The PDK used here is IHP SG13G2 with a modified .lib file: the timing, capacitance and power values were changed, while the .lef, .gds and wire RC files are unchanged. All results below are for the modified .lib, and differ from what the original PDK gives.

`src/rtl/nn_stream_pkg.sv`:
```
// Shared types and sizing helpers for the neuron datapath streaming blocks.
package nn_stream_pkg;

   typedef enum logic [1:0] {
      IDLE  = 2'd0,
      RUN   = 2'd1,
      DRAIN = 2'd2,
      DONE  = 2'd3
   } reader_state_t;

   // Words in flight plus one spare slot so a stalled consumer never forces a drop.
   function automatic int qdepth(input int read_latency);
      return read_latency + 1;
   endfunction

endpackage

```
`src/rtl/fifo_burst_reader_skid_queue.sv`:
```
// Small register FIFO absorbing words that arrive while the consumer stalls.
module skid_queue #(
   parameter int WIDTH = 16,
   parameter int DEPTH = 2,
   parameter int CW    = $clog2(DEPTH + 1)
) (
   input  logic             clk,
   input  logic             reset,
   input  logic             push_i,
   input  logic             pop_i,
   input  logic [WIDTH-1:0] data_i,
   output logic [WIDTH-1:0] head_o,
   output logic [CW-1:0]    count_o
);

   localparam int PW = (DEPTH > 1) ? $clog2(DEPTH) : 1;

   logic [WIDTH-1:0] mem_q [DEPTH];
   logic [PW-1:0]    wr_ptr_q, rd_ptr_q;
   logic [CW-1:0]    count_q;

   function automatic logic [PW-1:0] bump(input logic [PW-1:0] p);
      return (p == PW'(DEPTH - 1)) ? '0 : p + 1'b1;
   endfunction

   always_ff @(posedge clk or posedge reset) begin
      if (reset) begin
         for (int k = 0; k < DEPTH; k++) mem_q[k] <= '0;
         wr_ptr_q <= '0;
         rd_ptr_q <= '0;
         count_q  <= '0;
      end else begin
         if (push_i) begin
            mem_q[wr_ptr_q] <= data_i;
            wr_ptr_q        <= bump(wr_ptr_q);
         end
         if (pop_i) rd_ptr_q <= bump(rd_ptr_q);
         case ({push_i, pop_i})
            2'b10:   count_q <= count_q + 1'b1;
            2'b01:   count_q <= count_q - 1'b1;
            default: count_q <= count_q;
         endcase
      end
   end

   assign head_o  = mem_q[rd_ptr_q];
   assign count_o = count_q;

endmodule

```
`src/rtl/fifo_burst_reader.sv`:
```
// Pops a programmed burst from a Fifo and streams it out as valid/ready with a last marker.
//
// state | meaning
// IDLE  | waiting for start
// RUN   | issuing pops, words may still be delivered
// DRAIN | all pops issued, delivering remaining words
// DONE  | one-cycle done pulse, back to IDLE
module fifo_burst_reader
   import nn_stream_pkg::*;
#(
   parameter int WIDTH        = 16,
   parameter int LEN_W        = 8,
   parameter int READ_LATENCY = 1
) (
   input  logic             clk,
   input  logic             reset,
   input  logic             start,
   input  logic [LEN_W-1:0] burst_len,
   output logic             busy,
   output logic             done,
   input  logic             fifo_empty,
   output logic             fifo_read_update,
   input  logic [WIDTH-1:0] fifo_data,
   output logic             out_valid,
   input  logic             out_ready,
   output logic [WIDTH-1:0] out_data,
   output logic             out_last
);

   localparam int QDEPTH = qdepth(READ_LATENCY);
   localparam int CW     = $clog2(QDEPTH + 1);
   localparam int SW     = CW + 1;

   reader_state_t           state_q;
   logic [LEN_W-1:0]        issue_cnt_q, issue_cnt_d;
   logic [LEN_W-1:0]        deliver_cnt_q, deliver_cnt_d;
   logic                    busy_q, done_q;
   logic [READ_LATENCY-1:0] pipe_q;

   logic [CW-1:0]    q_count;
   logic [WIDTH-1:0] q_head;
   logic             q_empty, q_push, q_pop;
   logic             tail, xfer;
   logic [SW-1:0]    in_flight;

   always_comb begin
      in_flight = '0;
      for (int k = 0; k < READ_LATENCY; k++) in_flight = in_flight + SW'(pipe_q[k]);
   end

   assign tail    = pipe_q[READ_LATENCY-1];
   assign q_empty = (q_count == '0);

   // Credit: never have more words popped-or-queued than the queue can hold.
   assign fifo_read_update = (state_q == RUN) && (issue_cnt_q != '0) && !fifo_empty
                             && ((in_flight + SW'(q_count)) < SW'(QDEPTH));

   // A word arriving into an empty queue is presented straight away so the
   // consumer sees it READ_LATENCY cycles after its pop.
   assign out_valid = !q_empty || tail;
   assign xfer      = out_valid && out_ready;
   assign q_pop     = !q_empty && out_ready;
   assign q_push    = tail && !(q_empty && out_ready);
   assign out_last  = out_valid && (deliver_cnt_q == LEN_W'(1));

   always_comb begin
      out_data = '0;
      if (!q_empty)  out_data = q_head;
      else if (tail) out_data = fifo_data;
   end

   assign issue_cnt_d   = issue_cnt_q - LEN_W'(fifo_read_update && (issue_cnt_q != '0));
   assign deliver_cnt_d = deliver_cnt_q - LEN_W'(xfer && (deliver_cnt_q != '0));

   always_ff @(posedge clk or posedge reset) begin
      if (reset) begin
         state_q       <= IDLE;
         issue_cnt_q   <= '0;
         deliver_cnt_q <= '0;
         busy_q        <= 1'b0;
         done_q        <= 1'b0;
         pipe_q        <= '0;
      end else begin
         issue_cnt_q   <= issue_cnt_d;
         deliver_cnt_q <= deliver_cnt_d;
         done_q        <= 1'b0;
         pipe_q[0]     <= fifo_read_update;
         for (int k = 1; k < READ_LATENCY; k++) pipe_q[k] <= pipe_q[k-1];
         case (state_q)
            IDLE: begin
               if (start) begin
                  if (burst_len != '0) begin
                     state_q       <= RUN;
                     issue_cnt_q   <= burst_len;
                     deliver_cnt_q <= burst_len;
                     busy_q        <= 1'b1;
                  end else begin
                     state_q <= DONE;
                     done_q  <= 1'b1;
                  end
               end
            end
            RUN: begin
               if (issue_cnt_d == '0) state_q <= DRAIN;
            end
            DRAIN: begin
               if (deliver_cnt_d == '0) begin
                  state_q <= DONE;
                  done_q  <= 1'b1;
                  busy_q  <= 1'b0;
               end
            end
            DONE: state_q <= IDLE;
            default: state_q <= IDLE;
         endcase
      end
   end

   assign busy = busy_q;
   assign done = done_q;

   skid_queue #(
      .WIDTH (WIDTH),
      .DEPTH (QDEPTH)
   ) u_skid_queue (
      .clk     (clk),
      .reset   (reset),
      .push_i  (q_push),
      .pop_i   (q_pop),
      .data_i  (fifo_data),
      .head_o  (q_head),
      .count_o (q_count)
   );

endmodule

```
`config.mk`:
```
export PLATFORM = ihp-sg13g2
export DESIGN_NAME = fifo_burst_reader
export DESIGN_NICKNAME = d
export VERILOG_FILES = /design/src/rtl/nn_stream_pkg.sv /design/src/rtl/fifo_burst_reader_skid_queue.sv /design/src/rtl/fifo_burst_reader.sv
export SDC_FILE = /design/constraint.sdc
export NUM_CORES = 1
export LEC_CHECK = 0
export ABC_AREA = 1
export BUFFER_PORTS_ARGS = -buffer_cell sg13g2_buf_1
export CORE_MARGIN = 22
export CORE_UTILIZATION = 57
export DETAILED_ROUTE_END_ITERATION = 8
export HOLD_SLACK_MARGIN = 0.05
export LIB_FILES = /design/modified/sg13g2_stdcell_typ_1p20V_25C.lib
export PLACE_DENSITY = 0.86
export SYNTH_ARGS = -nofsm -noshare
export SYNTH_HDL_FRONTEND = slang
export SYNTH_SLANG_ARGS = --single-unit
```
`constraint.sdc`:
```
create_clock -name clk -period 1.9 [get_ports clk]
set_clock_uncertainty 0.15 [all_clocks]
set_input_delay 0 -clock clk [delete_from_list [all_inputs] [get_ports clk]]
set_output_delay 0 -clock clk [all_outputs]
set_load 0.02 [all_outputs]
```
`ihp-sg13g2_excerpts/config.mk`:
```
# Some lines of ihp-sg13g2/config.mk
# The design's config.mk overrides what is set with ?=.
export DONT_USE_CELLS += \
sg13g2_lgcp_1 \
sg13g2_sighold \
sg13g2_slgcp_1 \
sg13g2_dfrbp_2
export IO_PLACER_V ?= Metal2
export IO_PLACER_H ?= Metal3
export MIN_ROUTING_LAYER    ?= Metal2
export MAX_ROUTING_LAYER    ?= Metal5
```
`ihp-sg13g2_excerpts/tech.lef`:
```
# Some lines of ihp-sg13g2/lef/sg13g2_tech.lef
LAYER Metal2
  TYPE ROUTING ;
  DIRECTION VERTICAL ;
  PITCH 0.48 ;
  WIDTH 0.20 ;
END Metal2
LAYER Metal3
  TYPE ROUTING ;
  DIRECTION HORIZONTAL ;
  PITCH 0.42 ;
  WIDTH 0.20 ;
END Metal3
LAYER Metal4
  TYPE ROUTING ;
  DIRECTION VERTICAL ;
  PITCH 0.48 ;
  WIDTH 0.20 ;
END Metal4
LAYER Metal5
  TYPE ROUTING ;
  DIRECTION HORIZONTAL ;
  PITCH 0.42 ;
  WIDTH 0.20 ;
END Metal5
# Some lines of ihp-sg13g2/lef/sg13g2_stdcell.lef
SITE CoreSite
  CLASS CORE ;
  SIZE 0.48 BY 3.78 ;
END CoreSite
```
`ihp-sg13g2_excerpts/setRC.tcl`:
```
# Some lines of ihp-sg13g2/setRC.tcl
# Resistance in kohm and capacitance in pF, per um of wire. Final timing uses extracted values instead.
set_layer_rc -layer Metal2 -resistance 2.53519E-03 -capacitance 1.69121E-04
set_layer_rc -layer Metal3 -resistance 1.54329E-03 -capacitance 1.82832E-04
set_layer_rc -layer Metal4 -resistance 6.31424E-04 -capacitance 1.66454E-04
set_layer_rc -layer Metal5 -resistance 6.84051E-04 -capacitance 8.57431E-05
set_wire_rc -signal -resistance 2.07259E-03 -capacitance 1.73072E-04
set_wire_rc -clock -resistance 2.48603E-03 -capacitance 1.44812E-04
```
`ihp-sg13g2_excerpts/modified/cells.lib`:
```
/* modified .lib (not the original values) */
/* Excerpt of the modified library that the flow read. It holds, for a selection of cell families,
   the type with the most total area after synthesis (run 1). Some cells of the worst setup path
   after synthesis (run 1) are included. Delay tables are given for some arcs of that path, cut to
   the rows and columns near its slews and loads. Further tables are examples, with their first few
   index points only. Other cells, attributes and tables are omitted. */
/* /design/modified/sg13g2_stdcell_typ_1p20V_25C.lib (modified) */
library (sg13g2_stdcell_typ_1p20V_25C) {
  delay_model : table_lookup;
  capacitive_load_unit (1,pf);
  leakage_power_unit : "1pW";
  time_unit : "1ns";
  voltage_unit : "1V";
  nom_voltage : 1.2;
  power_lut_template (POWER_7x7ds1) {
    variable_1 : input_transition_time;
    variable_2 : total_output_net_capacitance;
  }
  lu_table_template (TIMING_DELAY_7x7ds1) {
    variable_1 : input_net_transition;
    variable_2 : total_output_net_capacitance;
  }
  power_lut_template (passive_POWER_7x1ds1) {
    variable_1 : input_transition_time;
  }
  cell (sg13g2_a21oi_1) {
    area : 9.072;
    cell_leakage_power : 128.214;
    pin (Y) {
      direction : "output";
      function : "!((A1*A2)+B1)";
    }
    pin (A1) {
      direction : "input";
      capacitance : 0.00301392;
    }
    pin (A2) {
      direction : "input";
      capacitance : 0.00304949;
    }
    pin (B1) {
      direction : "input";
      capacitance : 0.00287829;
    }
  }
  cell (sg13g2_a21oi_2) {
    area : 14.5152;
    pin (Y) {
      direction : "output";
      function : "!((A1*A2)+B1)";
      timing () {
        related_pin : "A1";
        timing_sense : negative_unate;
        timing_type : combinational;
        cell_rise (TIMING_DELAY_7x7ds1) {
          index_1 ("0.0186, 0.0966");
          index_2 ("0.001, 0.0468");
          values ( \
            "0.043543, 0.18209", \
            "0.0686439, 0.215111" \
          );
        }
      }
    }
    pin (A1) {
      direction : "input";
      capacitance : 0.00581304;
    }
    pin (A2) {
      direction : "input";
      capacitance : 0.00608028;
    }
    pin (B1) {
      direction : "input";
      capacitance : 0.00564011;
    }
  }
  cell (sg13g2_buf_1) {
    area : 7.2576;
    cell_leakage_power : 107.007;
    pin (X) {
      direction : "output";
      function : "A";
      timing () {
        related_pin : "A";
        timing_sense : positive_unate;
        timing_type : combinational;
        cell_rise (TIMING_DELAY_7x7ds1) {
          index_1 ("0.0186, 0.0966, 0.174");
          index_2 ("0.001, 0.0234");
          values ( \
            "0.0447308, 0.103784", \
            "0.0746769, 0.134305", \
            "0.0934092, 0.153701" \
          );
        }
      }
    }
    pin (A) {
      direction : "input";
      capacitance : 0.00271607;
    }
  }
  cell (sg13g2_dfrbpq_1) {
    area : 48.9888;
    cell_leakage_power : 541.147;
    pin (Q) {
      direction : "output";
      function : "IQ";
      timing () {
        related_pin : "CLK";
        timing_sense : non_unate;
        timing_type : rising_edge;
        cell_fall (TIMING_DELAY_7x7ds1) {
          index_1 ("0.0186, 0.0966, 0.174");
          index_2 ("0.001, 0.0234, 0.039");
          values ( \
            "0.137314, 0.186115, 0.216921", \
            "0.170786, 0.219699, 0.250627", \
            "0.193288, 0.242175, 0.273069" \
          );
        }
      }
    }
    pin (CLK) {
      direction : "input";
      capacitance : 0.00285277;
      internal_power () {
        rise_power (passive_POWER_7x1ds1) {
          index_1 ("0.0186, 0.0966");
          values ( \
            "0.00751182, 0.00724914" \
          );
        }
      }
    }
    pin (D) {
      direction : "input";
      capacitance : 0.00146221;
    }
    pin (RESET_B) {
      direction : "input";
      capacitance : 0.00523926;
    }
    ff (IQ,IQN) {
      clear : "RESET_B'";
      clocked_on : "CLK";
      next_state : "D";
    }
  }
  cell (sg13g2_inv_1) {
    area : 5.4432;
    cell_leakage_power : 110.256;
    pin (Y) {
      direction : "output";
      function : "!(A)";
    }
    pin (A) {
      direction : "input";
      capacitance : 0.00246601;
    }
  }
  cell (sg13g2_inv_8) {
    area : 18.144;
    pin (Y) {
      direction : "output";
      function : "!(A)";
      timing () {
        related_pin : "A";
        timing_sense : negative_unate;
        timing_type : combinational;
        cell_rise (TIMING_DELAY_7x7ds1) {
          index_1 ("0.0186, 0.0966");
          index_2 ("0.001, 0.1872, 0.312");
          values ( \
            "0.0209046, 0.108324, 0.163942", \
            "0.0384635, 0.162579, 0.220448" \
          );
        }
      }
    }
    pin (A) {
      direction : "input";
      capacitance : 0.0193076;
    }
  }
  cell (sg13g2_nand2_1) {
    area : 7.2576;
    cell_leakage_power : 106.432;
    pin (Y) {
      direction : "output";
      function : "!(A*B)";
      internal_power () {
        related_pin : "B";
        rise_power (POWER_7x7ds1) {
          index_1 ("0.0186, 0.0966, 0.174");
          index_2 ("0.001, 0.0234");
          values ( \
            "0.0013427, 0.00144426", \
            "0.0012377, 0.00135056", \
            "0.00131778, 0.00130811" \
          );
        }
      }
    }
    pin (A) {
      direction : "input";
      capacitance : 0.0032611;
    }
    pin (B) {
      direction : "input";
      capacitance : 0.00336528;
    }
  }
  cell (sg13g2_nand3_1) {
    area : 9.072;
    pin (Y) {
      direction : "output";
      function : "!(A*B*C)";
      timing () {
        related_pin : "C";
        timing_sense : negative_unate;
        timing_type : combinational;
        cell_fall (TIMING_DELAY_7x7ds1) {
          index_1 ("0.0186, 0.0966, 0.174");
          index_2 ("0.001, 0.0234, 0.039");
          values ( \
            "0.0617232, 0.207914, 0.308278", \
            "0.0895243, 0.241664, 0.342566", \
            "0.10788, 0.270198, 0.372429" \
          );
        }
      }
    }
    pin (A) {
      direction : "input";
      capacitance : 0.00325414;
    }
    pin (B) {
      direction : "input";
      capacitance : 0.00340072;
    }
    pin (C) {
      direction : "input";
      capacitance : 0.00336646;
    }
  }
  cell (sg13g2_nor2_2) {
    area : 10.8864;
    cell_leakage_power : 267.036;
    pin (Y) {
      direction : "output";
      function : "!(A+B)";
      timing () {
        related_pin : "B";
        timing_sense : negative_unate;
        timing_type : combinational;
        cell_rise (TIMING_DELAY_7x7ds1) {
          index_1 ("0.0186, 0.0966, 0.174");
          index_2 ("0.001, 0.0234");
          values ( \
            "0.0465913, 0.148976", \
            "0.0773774, 0.199863", \
            "0.093219, 0.24242" \
          );
        }
      }
    }
    pin (A) {
      direction : "input";
      capacitance : 0.00638365;
    }
    pin (B) {
      direction : "input";
      capacitance : 0.00616475;
    }
  }
  cell (sg13g2_o21ai_1) {
    area : 9.072;
    cell_leakage_power : 111.443;
    pin (Y) {
      direction : "output";
      function : "!((A1+A2)*B1)";
      timing () {
        related_pin : "A1";
        timing_sense : negative_unate;
        timing_type : combinational;
        cell_rise (TIMING_DELAY_7x7ds1) {
          index_1 ("0.0186, 0.0966, 0.174");
          index_2 ("0.001, 0.0234, 0.039");
          values ( \
            "0.0922413, 0.308605, 0.456758", \
            "0.131581, 0.353324, 0.501867", \
            "0.15716, 0.391596, 0.540683" \
          );
        }
      }
      internal_power () {
        related_pin : "B1";
        rise_power (POWER_7x7ds1) {
          index_1 ("0.0186, 0.0966, 0.174");
          index_2 ("0.001, 0.0234, 0.039");
          values ( \
            "0.00182971, 0.00238457, 0.00237633", \
            "0.00166401, 0.00212956, 0.00217166", \
            "0.00182421, 0.00197327, 0.00212059" \
          );
        }
      }
    }
    pin (A1) {
      direction : "input";
      capacitance : 0.00350641;
    }
    pin (A2) {
      direction : "input";
      capacitance : 0.00347422;
    }
    pin (B1) {
      direction : "input";
      capacitance : 0.00333802;
    }
  }
  cell (sg13g2_or2_1) {
    area : 9.072;
    cell_leakage_power : 147.066;
    pin (X) {
      direction : "output";
      function : "(A+B)";
    }
    pin (A) {
      direction : "input";
      capacitance : 0.00264156;
    }
    pin (B) {
      direction : "input";
      capacitance : 0.00245792;
    }
  }
  cell (sg13g2_or3_1) {
    area : 12.7008;
    pin (X) {
      direction : "output";
      function : "(A+B+C)";
      timing () {
        related_pin : "C";
        timing_sense : positive_unate;
        timing_type : combinational;
        cell_fall (TIMING_DELAY_7x7ds1) {
          index_1 ("0.0186, 0.0966");
          index_2 ("0.001, 0.0234");
          values ( \
            "0.095744, 0.159256", \
            "0.120109, 0.184175" \
          );
        }
      }
    }
    pin (A) {
      direction : "input";
      capacitance : 0.00277583;
    }
    pin (B) {
      direction : "input";
      capacitance : 0.00270456;
    }
    pin (C) {
      direction : "input";
      capacitance : 0.0025713;
    }
  }
  cell (sg13g2_xnor2_1) {
    area : 14.5152;
    cell_leakage_power : 297.994;
    pin (Y) {
      direction : "output";
      function : "!(A^B)";
      timing () {
        related_pin : "A";
        timing_sense : non_unate;
        timing_type : combinational;
        cell_rise (TIMING_DELAY_7x7ds1) {
          index_1 ("0.0186, 0.0966");
          index_2 ("0.001, 0.0234, 0.039");
          values ( \
            "0.0718029, 0.246068, 0.364778", \
            "0.108158, 0.28853, 0.40772" \
          );
        }
      }
    }
    pin (A) {
      direction : "input";
      capacitance : 0.00579044;
    }
    pin (B) {
      direction : "input";
      capacitance : 0.00524096;
    }
  }
}
```
# results with the modified .lib
Use of the excerpt's cells after synthesis (run 1)
{"cell": "dfrbpq_1", "count": 57, "area_um2": 2792.4}
{"cell": "o21ai_1", "count": 66, "area_um2": 598.8}
{"cell": "nand2_1", "count": 72, "area_um2": 522.5}
{"cell": "nand3_1", "count": 36, "area_um2": 326.6}
{"cell": "inv_1", "count": 47, "area_um2": 255.8}
{"cell": "buf_1", "count": 14, "area_um2": 101.6}
{"cell": "xnor2_1", "count": 6, "area_um2": 87.1}
{"cell": "a21oi_1", "count": 9, "area_um2": 81.6}
{"cell": "a21oi_2", "count": 5, "area_um2": 72.6}
{"cell": "nor2_2", "count": 5, "area_um2": 54.4}
{"cell": "or2_1", "count": 5, "area_um2": 45.4}
{"cell": "inv_8", "count": 2, "area_um2": 36.3}
{"cell": "or3_1", "count": 1, "area_um2": 12.7}
{"cell": "other types (12)", "count": 61, "area_um2": 569.7}
{"cell": "all cells", "count": 386, "area_um2": 5557.5}

Slew, load and delay along the worst setup path after synthesis (run 1)
Ideal clock, no wire load.
{"block": "synth_launch", "path_kind": "register to register", "launch_clk_at_ns": 0.0000}
{"cell": "dfrbpq_1", "arc": "CLK->Q", "edge_in_out": "rise->fall", "input_slew_ns": 0.0000, "fanout": 2, "load_cap_pF": 0.0222, "cell_delay_ns": 0.1755, "out_arrival_ns": 0.1755}
{"cell": "inv_8", "arc": "A->Y", "edge_in_out": "fall->rise", "input_slew_ns": 0.0670, "fanout": 1, "load_cap_pF": 0.0035, "cell_delay_ns": 0.0333, "out_arrival_ns": 0.2088}
{"cell": "nand3_1", "arc": "C->Y", "edge_in_out": "rise->fall", "input_slew_ns": 0.0237, "fanout": 3, "load_cap_pF": 0.0116, "cell_delay_ns": 0.1326, "out_arrival_ns": 0.3414}
{"cell": "nor2_2", "arc": "B->Y", "edge_in_out": "fall->rise", "input_slew_ns": 0.1275, "fanout": 3, "load_cap_pF": 0.0128, "cell_delay_ns": 0.1536, "out_arrival_ns": 0.4950}
{"cell": "a21oi_2", "arc": "A1->Y", "edge_in_out": "rise->fall", "input_slew_ns": 0.1304, "fanout": 9, "load_cap_pF": 0.0432, "cell_delay_ns": 0.1858, "out_arrival_ns": 0.6808}
{"cell": "or2_1", "arc": "B->X", "edge_in_out": "fall->fall", "input_slew_ns": 0.1553, "fanout": 2, "load_cap_pF": 0.0091, "cell_delay_ns": 0.1354, "out_arrival_ns": 0.8162}
{"cell": "a21oi_2", "arc": "A1->Y", "edge_in_out": "fall->rise", "input_slew_ns": 0.0414, "fanout": 1, "load_cap_pF": 0.0033, "cell_delay_ns": 0.0580, "out_arrival_ns": 0.8742}
{"cell": "nand2_1", "arc": "A->Y", "edge_in_out": "rise->fall", "input_slew_ns": 0.0482, "fanout": 1, "load_cap_pF": 0.0025, "cell_delay_ns": 0.0491, "out_arrival_ns": 0.9232}
{"cell": "or3_1", "arc": "C->X", "edge_in_out": "fall->fall", "input_slew_ns": 0.0351, "fanout": 1, "load_cap_pF": 0.0062, "cell_delay_ns": 0.1157, "out_arrival_ns": 1.0389}
{"cell": "nand2_2", "arc": "A->Y", "edge_in_out": "fall->rise", "input_slew_ns": 0.0374, "fanout": 2, "load_cap_pF": 0.0094, "cell_delay_ns": 0.0412, "out_arrival_ns": 1.0801}
{"cell": "nand2_2", "arc": "A->Y", "edge_in_out": "rise->fall", "input_slew_ns": 0.0386, "fanout": 1, "load_cap_pF": 0.0055, "cell_delay_ns": 0.0470, "out_arrival_ns": 1.1271}
{"cell": "a21oi_2", "arc": "B1->Y", "edge_in_out": "fall->rise", "input_slew_ns": 0.0403, "fanout": 1, "load_cap_pF": 0.0014, "cell_delay_ns": 0.0497, "out_arrival_ns": 1.1769}
{"block": "synth_capture", "t_arrival_ns": 1.1769, "required_time_ns": 1.6420, "slack_ns": 0.4651}

# results with the modified .lib
==> results of run 1 <==
[logic make-up (layout without fill, tap and decap cells)]
| group | after synthesis | count (layout) | share of synthesized area |
|---|---|---|---|
| xor+xnor | 6 | 6 | 0.01567 |
| flops | 57 | 57 | 0.5024 |
| simple gates | 174 | 174 | 0.2658 |
| buf+inv | 69 | 186 | 0.08064 |
| compound gates | 80 | 80 | 0.1355 |
[stage by stage]
stage / cell area, um^2 / std cells / hold WS [ns]
detailed placement: 6024 / 450 / 0.06934
global route: 6953 / 503 / 0.08778
global placement: 6024 / 450 / 0.05721
CTS: 6953 / 503 / 0.07291
finish: 6953 / 503 / 0.09674
floorplan: 5558 / 386 / -0.02401
[placed cells by master (no fill, tap or decap), types with 8 or more instances in the layout]
master,n
a21oi_1,9
buf_1,77
buf_2,8
buf_8,16
dfrbpq_1,57
dlygate4sd3_1,29
inv_1,47
nand2_1,72
nand2b_1,36
nand3_1,36
o21ai_1,66
[area by class of cell]
cell class,instances,area [um^2],area share
Multi-Input combinational cell,260,2317,0.3332
Sequential cell,57,2792,0.4016
Inverter,55,346.6,0.04984
Timing Repair Buffer,107,1041,0.1498
Clock buffer,24,455.4,0.06550
[power groups by stage]
stage          registers [uW]  clock network, uW  logic, uW
2_1_floorplan            1770                  0       1260
6_report                 1830                954       1750
5_1_grt                  1860               1020       1960
4_1_cts                  1830                971       1740
3_3_place_gp             1820                  0       1630
3_5_place_dp             1830                  0       1690
[critical path, cell delays in order, from the launching register on]
cell      delay (ns)
dfrbpq_1        0.17
nor2_2          0.21
nand2_1         0.21
buf_1           0.19
buf_1           0.13
o21ai_1         0.14
buf_1           0.14
[worst paths after layout]
| kind | startpoint | end | slack (ns) | depth (start not counted) |
|---|---|---|---|---|
| max | u_skid_queue.count_o[0] | out_data[0] | 0.24 | 6 |
| min | fifo_empty | pipe_q | 0.1 | 5 |
| max reg2reg | issue_cnt_q[3] | state_q[1] | 0.27 | 12 |
| min reg2reg | busy | busy | 0.13 | 2 |
| max in group asynchronous | reset | deliver_cnt_q[5] | 0.92 | 5 |
| min in group asynchronous | reset | u_skid_queue.count_o[0] | 0.21 | 3 |
[sequential cells by signal, indices dropped and copies added, names as in the netlist, 2 cells and up]
register              count
deliver_cnt_q             8
issue_cnt_q               8
state_q                   2
u_skid_queue.count_o      2
u_skid_queue.mem_q       32
[per-layer routing]
metal	up-vias	part of all wire
Metal1	1508	-
Metal2	1331	0.54
Metal3	92	0.40
Metal4	0	0.061
Metal5	-	0
[timing repair]
action                     4_1_cts  5_1_grt
hold endpoints to repair        63        0
setup endpoints to repair        0        0
hold buffers                    29        0
==> metrics.txt, run 1 <==
most common cell in the synthesized netlist nand2_1; Core Region 9299 um^2; Seq/Total Area, Yosys 0.5024; Synth Net Count 415; post-CTS setup buffer count 0; Root Buffer buf_4; Max Freq about 0.60 GHz; relative slew slack 0.8636; Synth warnings 1; Ports 50; Post-route DRC 0; gr busiest metal Metal2; largest cells by area after synthesis dfrbpq_1 (50%), o21ai_1 (11%), nand2_1 (9.4%); Metal2 WL roughly 6000 um; Synth area leader dfrbpq_1; RSZ-0062 raised after global routing no; post-synthesis cell count 386; P_leak roughly 0.26 uW; max-slew violation count 0; clock sink count 57; CP startpoint kind flip-flop; DIE AREA 20370 um^2; via density per instance between 5 and 6; Global Route Usage Sum 0.07959; Worst setup EP type output port; Post-CTS Resized 0; final WL 11140 um; Logic pwr share 0.386; power consumption 4527 uW; failing checks fanout limit; gp weighted congestion 0.5262; share of layout cells above drive strength 1 0.09742; Post-DRT Antenna Nets 0; fin nets 527; Seq pwr share 0.404; die width ~140 um; fillers ~390; syn_area_per_cell 14.40 um^2; Synth Flop Type dfrbpq_1; average routed wire per standard cell 22.15 um; Cell Area, Synth ~5600 um^2; WL Metal4 685 um; crit path max fanout 8; Place WS about 0.34 ns; FP Rows 25; area grow syn2layout 25.11%; Internal Pwr Total 2762 uW; Req. time, crit path approximately 1.8 ns; worst-case vdd ir drop 12440 uV; clock buffer depth 2; CTS tree done; TAP cells 0; antenna cells 0; Synth top area share 0.5024; grt Metal2 use 0.2192; synth cell count leaders nand2_1 (72), o21ai_1 (66), dfrbpq_1 (57); global-route wire length before repair 17830 um; port buffer count between 40 and 50; Hold Path Class in -> reg; grt Metal3 use 0.1095; Initial DRC Count 200; initial core utilization 0.5977; setup ws final 0.2360 ns; Sw Pwr 1765 uW; Worst-path clk slew roughly 0.03 ns; DR WL Metal3 roughly 4400 um; worst skew pair latency 0.32 ns; Switching Fraction 0.3899; CTS Buf Count 17; Detail Placement HPWL 8082 um; Hold Violations, Final 0; status finished with violations; power per cell area roughly 650 nW/um^2; Yosys cell types 25; via count approximately 2900; vias in the first global route roughly 2900; Final TNS setup 0 ns; initial antenna violation count 0; Setup violations, final 0; Worst Path Arrival 1.51 ns; total grt overflow 0; CP Class reg -> out; # H-tree levels 4; period utilization 0.8758; largest net degree at the start of global routing 17; Layout Utilization 0.7477; max-fanout violation count 1; Clock power frac 0.211; Metal4 Usage GRT 0.004449; max_cap viols 0; Yosys reg bits 57; Die Span Y 142.7 um; drt first pass iters 4; Worst Tran Pin Value 0.3420 ns; fin crit period 1.664 ns
(Power assumes the default switching activity.)
==> inputs of run 2 (changes only) <==
--- a/config.mk
+++ b/config.mk
@@ -12,7 +12,7 @@
 export DETAILED_ROUTE_END_ITERATION = 8
 export HOLD_SLACK_MARGIN = 0.05
 export LIB_FILES = /design/modified/sg13g2_stdcell_typ_1p20V_25C.lib
-export PLACE_DENSITY = 0.86
+export PLACE_DENSITY_LB_ADDON = 0.12
 export SYNTH_ARGS = -nofsm -noshare
 export SYNTH_HDL_FRONTEND = slang
 export SYNTH_SLANG_ARGS = --single-unit
# results with the modified .lib
==> run 2 against run 1 <==
- the run still ends with fanout limit unresolved
- wire length fell by 1.9%
- total power down 0.25%
- sequential share of layout area shrank 0.14 points
- sequential cell count unchanged
- critical path type is now reg -> reg
==> metrics.txt, run 2 (synthesis results as in run 1) <==
status finished with violations; failing checks fanout limit; Hold Path Class in -> reg; Min-Delay Path Depth 4; CTS Buf Count 17; Initial DRC Count 197; Clock power frac 0.209; Worst Tran Pin Value 0.3466 ns; drt first pass iters 4; RSZ-0062 raised after global routing no; commonest non-fill, non-tap cell in the layout buf_1; reg2reg setup slack 0.14 ns; TAP cells 0; Worst Path Arrival approximately 1.8 ns; Post-route DRC 0; fin crit period about 1.8 ns; Core Region 9299 um^2; Logic pwr share 0.388; Ports 50; initial core utilization 0.5977; Worst-path clk slew 0.03 ns; clock sink count 57; average routed wire per standard cell 21.60 um; global-route wire length before repair 17420 um; gp weighted congestion 0.5142; via density per instance 5.725; period utilization 0.9247; reg-to-reg endpoint issue_cnt_q[5]; Internal Pwr Total between 2000 and 3000 uW; power per cell area 647.3 nW/um^2; max FFs per register 32; area grow syn2layout 25.53%; Post-DRT Antenna Nets 0; Switching Fraction 0.3860; reg2reg start issue_cnt_q[1]; P_leak 0.2406 uW; max-fanout violation count 1; final WL 10930 um; relative slew slack 0.8618; initial antenna violation count 0; Die Span Y approximately 140 um; fin nets 530; antenna cells 0; FP Rows 25; Final TNS setup 0 ns; vias in the first global route 2854; Global Route Usage Sum 0.07767; worst-case vdd ir drop ~8700 uV; biggest regs u_skid_queue.mem_q x32, deliver_cnt_q x8, issue_cnt_q x8; critical hold path startpoint burst_len[3]; Worst setup EP type flip-flop; hold worst-path end issue_cnt_q[3]; Root Buffer buf_4; CTS tree done; max_cap viols 0; setup ws final 0.1430 ns; port buffer count 49; CP startpoint kind flip-flop; die width roughly 140 um; Largest Register u_skid_queue.mem_q; Req. time, crit path 1.96 ns; CP Class reg -> reg; Hold Violations, Final 0; worst skew pair latency around 0.31 ns; max-slew violation count 0; largest net degree at the start of global routing 17; # placed instances approximately 450; most frequent cells in the layout buf_1 (79), nand2_1 (72), o21ai_1 (66), dfrbpq_1 (57), inv_1 (47); worst hold slack between 0.09 and 0.1 ns; clock buffer depth 2; Seq pwr share 0.402; total grt overflow 0; Max Freq 0.5692 GHz; Place WS around 0.34 ns; R2R depth 11; power consumption 4516 uW; share of layout cells above drive strength 1 0.09881; Detail Placement HPWL between 7000 and 8000 um; via count 2897; # H-tree levels 4; DIE AREA 20370 um^2; crit path max fanout 8; Sw Pwr 1743 uW; Setup violations, final 0; Non-Filler Instances 506
[run 2: changes by cell type in the layout (fill, tap and decap cells not counted)]
cell	before	now
buf_2	8	9
buf_1	77	79
[run 2: power groups by stage]
stage          clock network [uW]  registers [uW]  logic [uW]
2_1_floorplan                   0            1770        1260
3_3_place_gp                    0            1810        1650
3_5_place_dp                    0            1820        1690
4_1_cts                       962            1810        1740
5_1_grt                      1010            1850        1970
6_report                      945            1820        1750
[run 2: worst max-delay path: stages (launching register included)]
cell	delay (ns)
dfrbpq_1	0.18
inv_8	0.04
nand3_1	0.15
nor2_2	0.17
a21oi_2	0.09
buf_2	0.11
nand3_1	0.07
nand2_1	0.06
nand2_1	0.07
inv_1	0.06
o21ai_1	0.14
dlygate4sd3_1	0.36
[run 2: area by class of cell]
cell class / count / area [um^2]
clock buffer: 24 / 455.4
fill: 433 / 2322
inverter: 55 / 346.6
multi-input combinational: 260 / 2317
sequential: 57 / 2792
timing repair buffer: 110 / 1065
[run 2: how the worst max path moves through the flow]
stage	start	endpoint	slack, ns	depth (start not counted)
after floorplan	reset	busy	0.28	1
after global placement	issue_cnt_q[3]	state_q[1]	0.40	12
after detailed placement	pipe_q	state_q[1]	0.34	12
after CTS	issue_cnt_q[3]	issue_cnt_q[5]	0.15	11
after global routing	issue_cnt_q[1]	issue_cnt_q[5]	0.01	11
final	issue_cnt_q[1]	issue_cnt_q[5]	0.14	11
[run 2: routing by layer]
metal,GRT usage,wire [um],up-vias
Metal4,0.001873,370,0
Metal5,0,0,-
Metal3,0.1107,4402,78
Metal2,0.2112,6158,1298
Metal1,-,-,1521
[run 2: timing repair]
item | in CTS | in global routing
gates resized for setup | 0 | 1
setup buffers | 0 | 2
hold buffers | 29 | 0
endpoints found under the setup margin | 0 | 1
endpoints found under the hold margin | 62 | 0
[run 2: stage by stage]
| stage | utilization | cell area [um^2] |
|---|---|---|
| 2_1_floorplan | - | 5558 |
| 3_3_place_gp | 0.6486 | 6031 |
| 3_5_place_dp | 0.6486 | 6031 |
| 4_1_cts | 0.7485 | 6960 |
| 5_1_grt | 0.7502 | 6976 |
| 6_report | 0.7502 | 6976 |
==> inputs of run 3 (changes only) <==
--- a/config.mk
+++ b/config.mk
@@ -7,7 +7,6 @@
 export LEC_CHECK = 0
 export ABC_AREA = 1
 export BUFFER_PORTS_ARGS = -buffer_cell sg13g2_buf_1
-export CORE_MARGIN = 22
 export CORE_UTILIZATION = 57
 export DETAILED_ROUTE_END_ITERATION = 8
 export HOLD_SLACK_MARGIN = 0.05
# results with the modified .lib
==> run 3 against run 2 <==
- the run still ends with fanout limit unresolved
- worst setup slack better by 0.15 ns
- register-to-register slack gained 0.16 ns
- sequential power about the same
- critical endpoint is now out_data[7]
==> metrics.txt, run 3 (synthesis results as in run 1) <==
status finished with violations; failing checks fanout limit; via density per instance approximately 5.7; relative slew slack 0.8899; Worst setup EP type output port; P_leak 0.2497 uW; port buffer count 49; grt Metal2 use 0.2359; grt Metal3 use 0.1261; average routed wire per standard cell 20.85 um; Setup violations, final 0; Worst-path clk slew 0.03 ns; Max Freq 0.6230 GHz; gr busiest metal Metal2; Detail Placement HPWL roughly 7600 um; critical path's largest stage delay 0.26 ns; Global Route Usage Sum 0.08717; # placed instances 449; Hold Path Class in -> reg; antenna cells 0; Post-DRT Antenna Nets 0; Largest Register u_skid_queue.mem_q; clock sink count 57; die width ~130 um; max-fanout violation count 1; Post-CTS Resized 0; biggest regs u_skid_queue.mem_q x32, deliver_cnt_q x8, issue_cnt_q x8; max_cap viols 0; Root Buffer buf_4; Worst path slowest cell nand2_1; worst skew pair latency 0.32 ns; power per cell area 644.3 nW/um^2; worst-case vdd ir drop between 5000 and 6000 uV; CTS tree done; Post-DP Area between 6000 and 7000 um^2; commonest non-fill, non-tap cell in the layout buf_1; period utilization 0.8448; global-route wire length before repair 17510 um; drt first pass iters 4; Core Region 9299 um^2; post-CTS setup buffer count 0; initial antenna violation count 0; gp weighted congestion 0.5063; max FFs per register 32; Metal4 Usage GRT 0; vias in the first global route 2854; final WL about 10000 um; largest net degree at the start of global routing 17; Post-route DRC 0; Non-Filler Instances 502; CTS Buf Count 17; total grt overflow 0; Ports 50; share of layout cells above drive strength 1 0.1036; FP Rows 25; CP startpoint kind flip-flop; Final TNS setup 0 ns; fin nets ~530; cell area after layout 6951 um^2; most frequent cells in the layout buf_1 (73), nand2_1 (72), o21ai_1 (66), dfrbpq_1 (57), inv_1 (47); Req. time, crit path ~1.8 ns; # H-tree levels 4; Hold Violations, Final 0; max-slew violation count 0; initial core utilization 0.5977; via count roughly 2900; fin crit period 1.605 ns; TAP cells 0; fillers 420; CP Cell Sequence nor2_2 -> nand2_1 -> buf_1 -> o21ai_1 -> buf_1; CP Class reg -> out; area grow syn2layout 25.07%; clock buffer depth 2; Initial DRC Count 192; DIE AREA 17890 um^2; Worst Tran Pin Value around 0.28 ns; RSZ-0062 raised after global routing no; Die Span Y 133.7 um; crit path max fanout 8; CP most frequent cell buf_1; Worst Path Arrival 1.46 ns
## run 3: worst max-delay path: cells and delay by family (launching register included)
family / cells / cell delay, ns
flip-flops: 1 / 0.18
buffers and inverters: 2 / 0.33
AND/OR/NAND/NOR: 2 / 0.45
AO/OA/AOI/OAI: 1 / 0.17
## run 3: repair_timing
item | CTS | global route
hold endpoints to repair | 62 | 0
hold buffers | 29 | 0
setup endpoints to repair | 0 | 0
## run 3: per-stage QoR
stage / util / setup WS, ns / hold slack (ns) / total power, uW
CTS: 0.7475 / 0.2710 / 0.06019 / 4501
floorplan: - / 0.2813 / -0.02401 / 3026
detailed placement: 0.6476 / 0.3217 / 0.05821 / 3495
global placement: 0.6476 / 0.4131 / 0.06232 / 3440
finish: 0.7475 / 0.2948 / 0.09514 / 4478
global route: 0.7475 / 0.1208 / 0.09128 / 4817
## run 3: cell type report
type,instances,area (um^2),area share
clock buffer,24,455.4,0.06552
inverter,55,346.6,0.04986
multi-input combinational,260,2317,0.3333
sequential,57,2792,0.4017
timing repair buffer,106,1040,0.1496
## run 3: power breakdown
| part | switching, uW | internal, uW | total [uW] |
|---|---|---|---|
| Sequential | 207 | 1610 | 1810 |
| Clock | 380 | 570 | 951 |
| Combinational | 1130 | 584 | 1710 |
| Total | 1720 | 2760 | 4480 |
## run 3: worst paths after layout
| check | from | to | slack, ns | cells after the start |
|---|---|---|---|---|
| max | u_skid_queue.count_o[1] | out_data[7] | 0.29 | 5 |
| min in group asynchronous | reset | u_skid_queue.mem_q[19] | 0.25 | 3 |
| min | burst_len[4] | issue_cnt_q[4] | 0.1 | 4 |
| max reg2reg | issue_cnt_q[1] | state_q[1] | 0.30 | 12 |
| max in group asynchronous | reset | u_skid_queue.mem_q[26] | 0.93 | 5 |
| min reg2reg | busy | busy | 0.12 | 2 |
## run 3: routing by layer
| metal | vias to the layer above | wire, um |
|---|---|---|
| Metal2 | 1250 | 5736 |
| Metal3 | 98 | 4161 |
| Metal1 | 1518 | - |
| Metal5 | - | 17 |
| Metal4 | 2 | 553 |
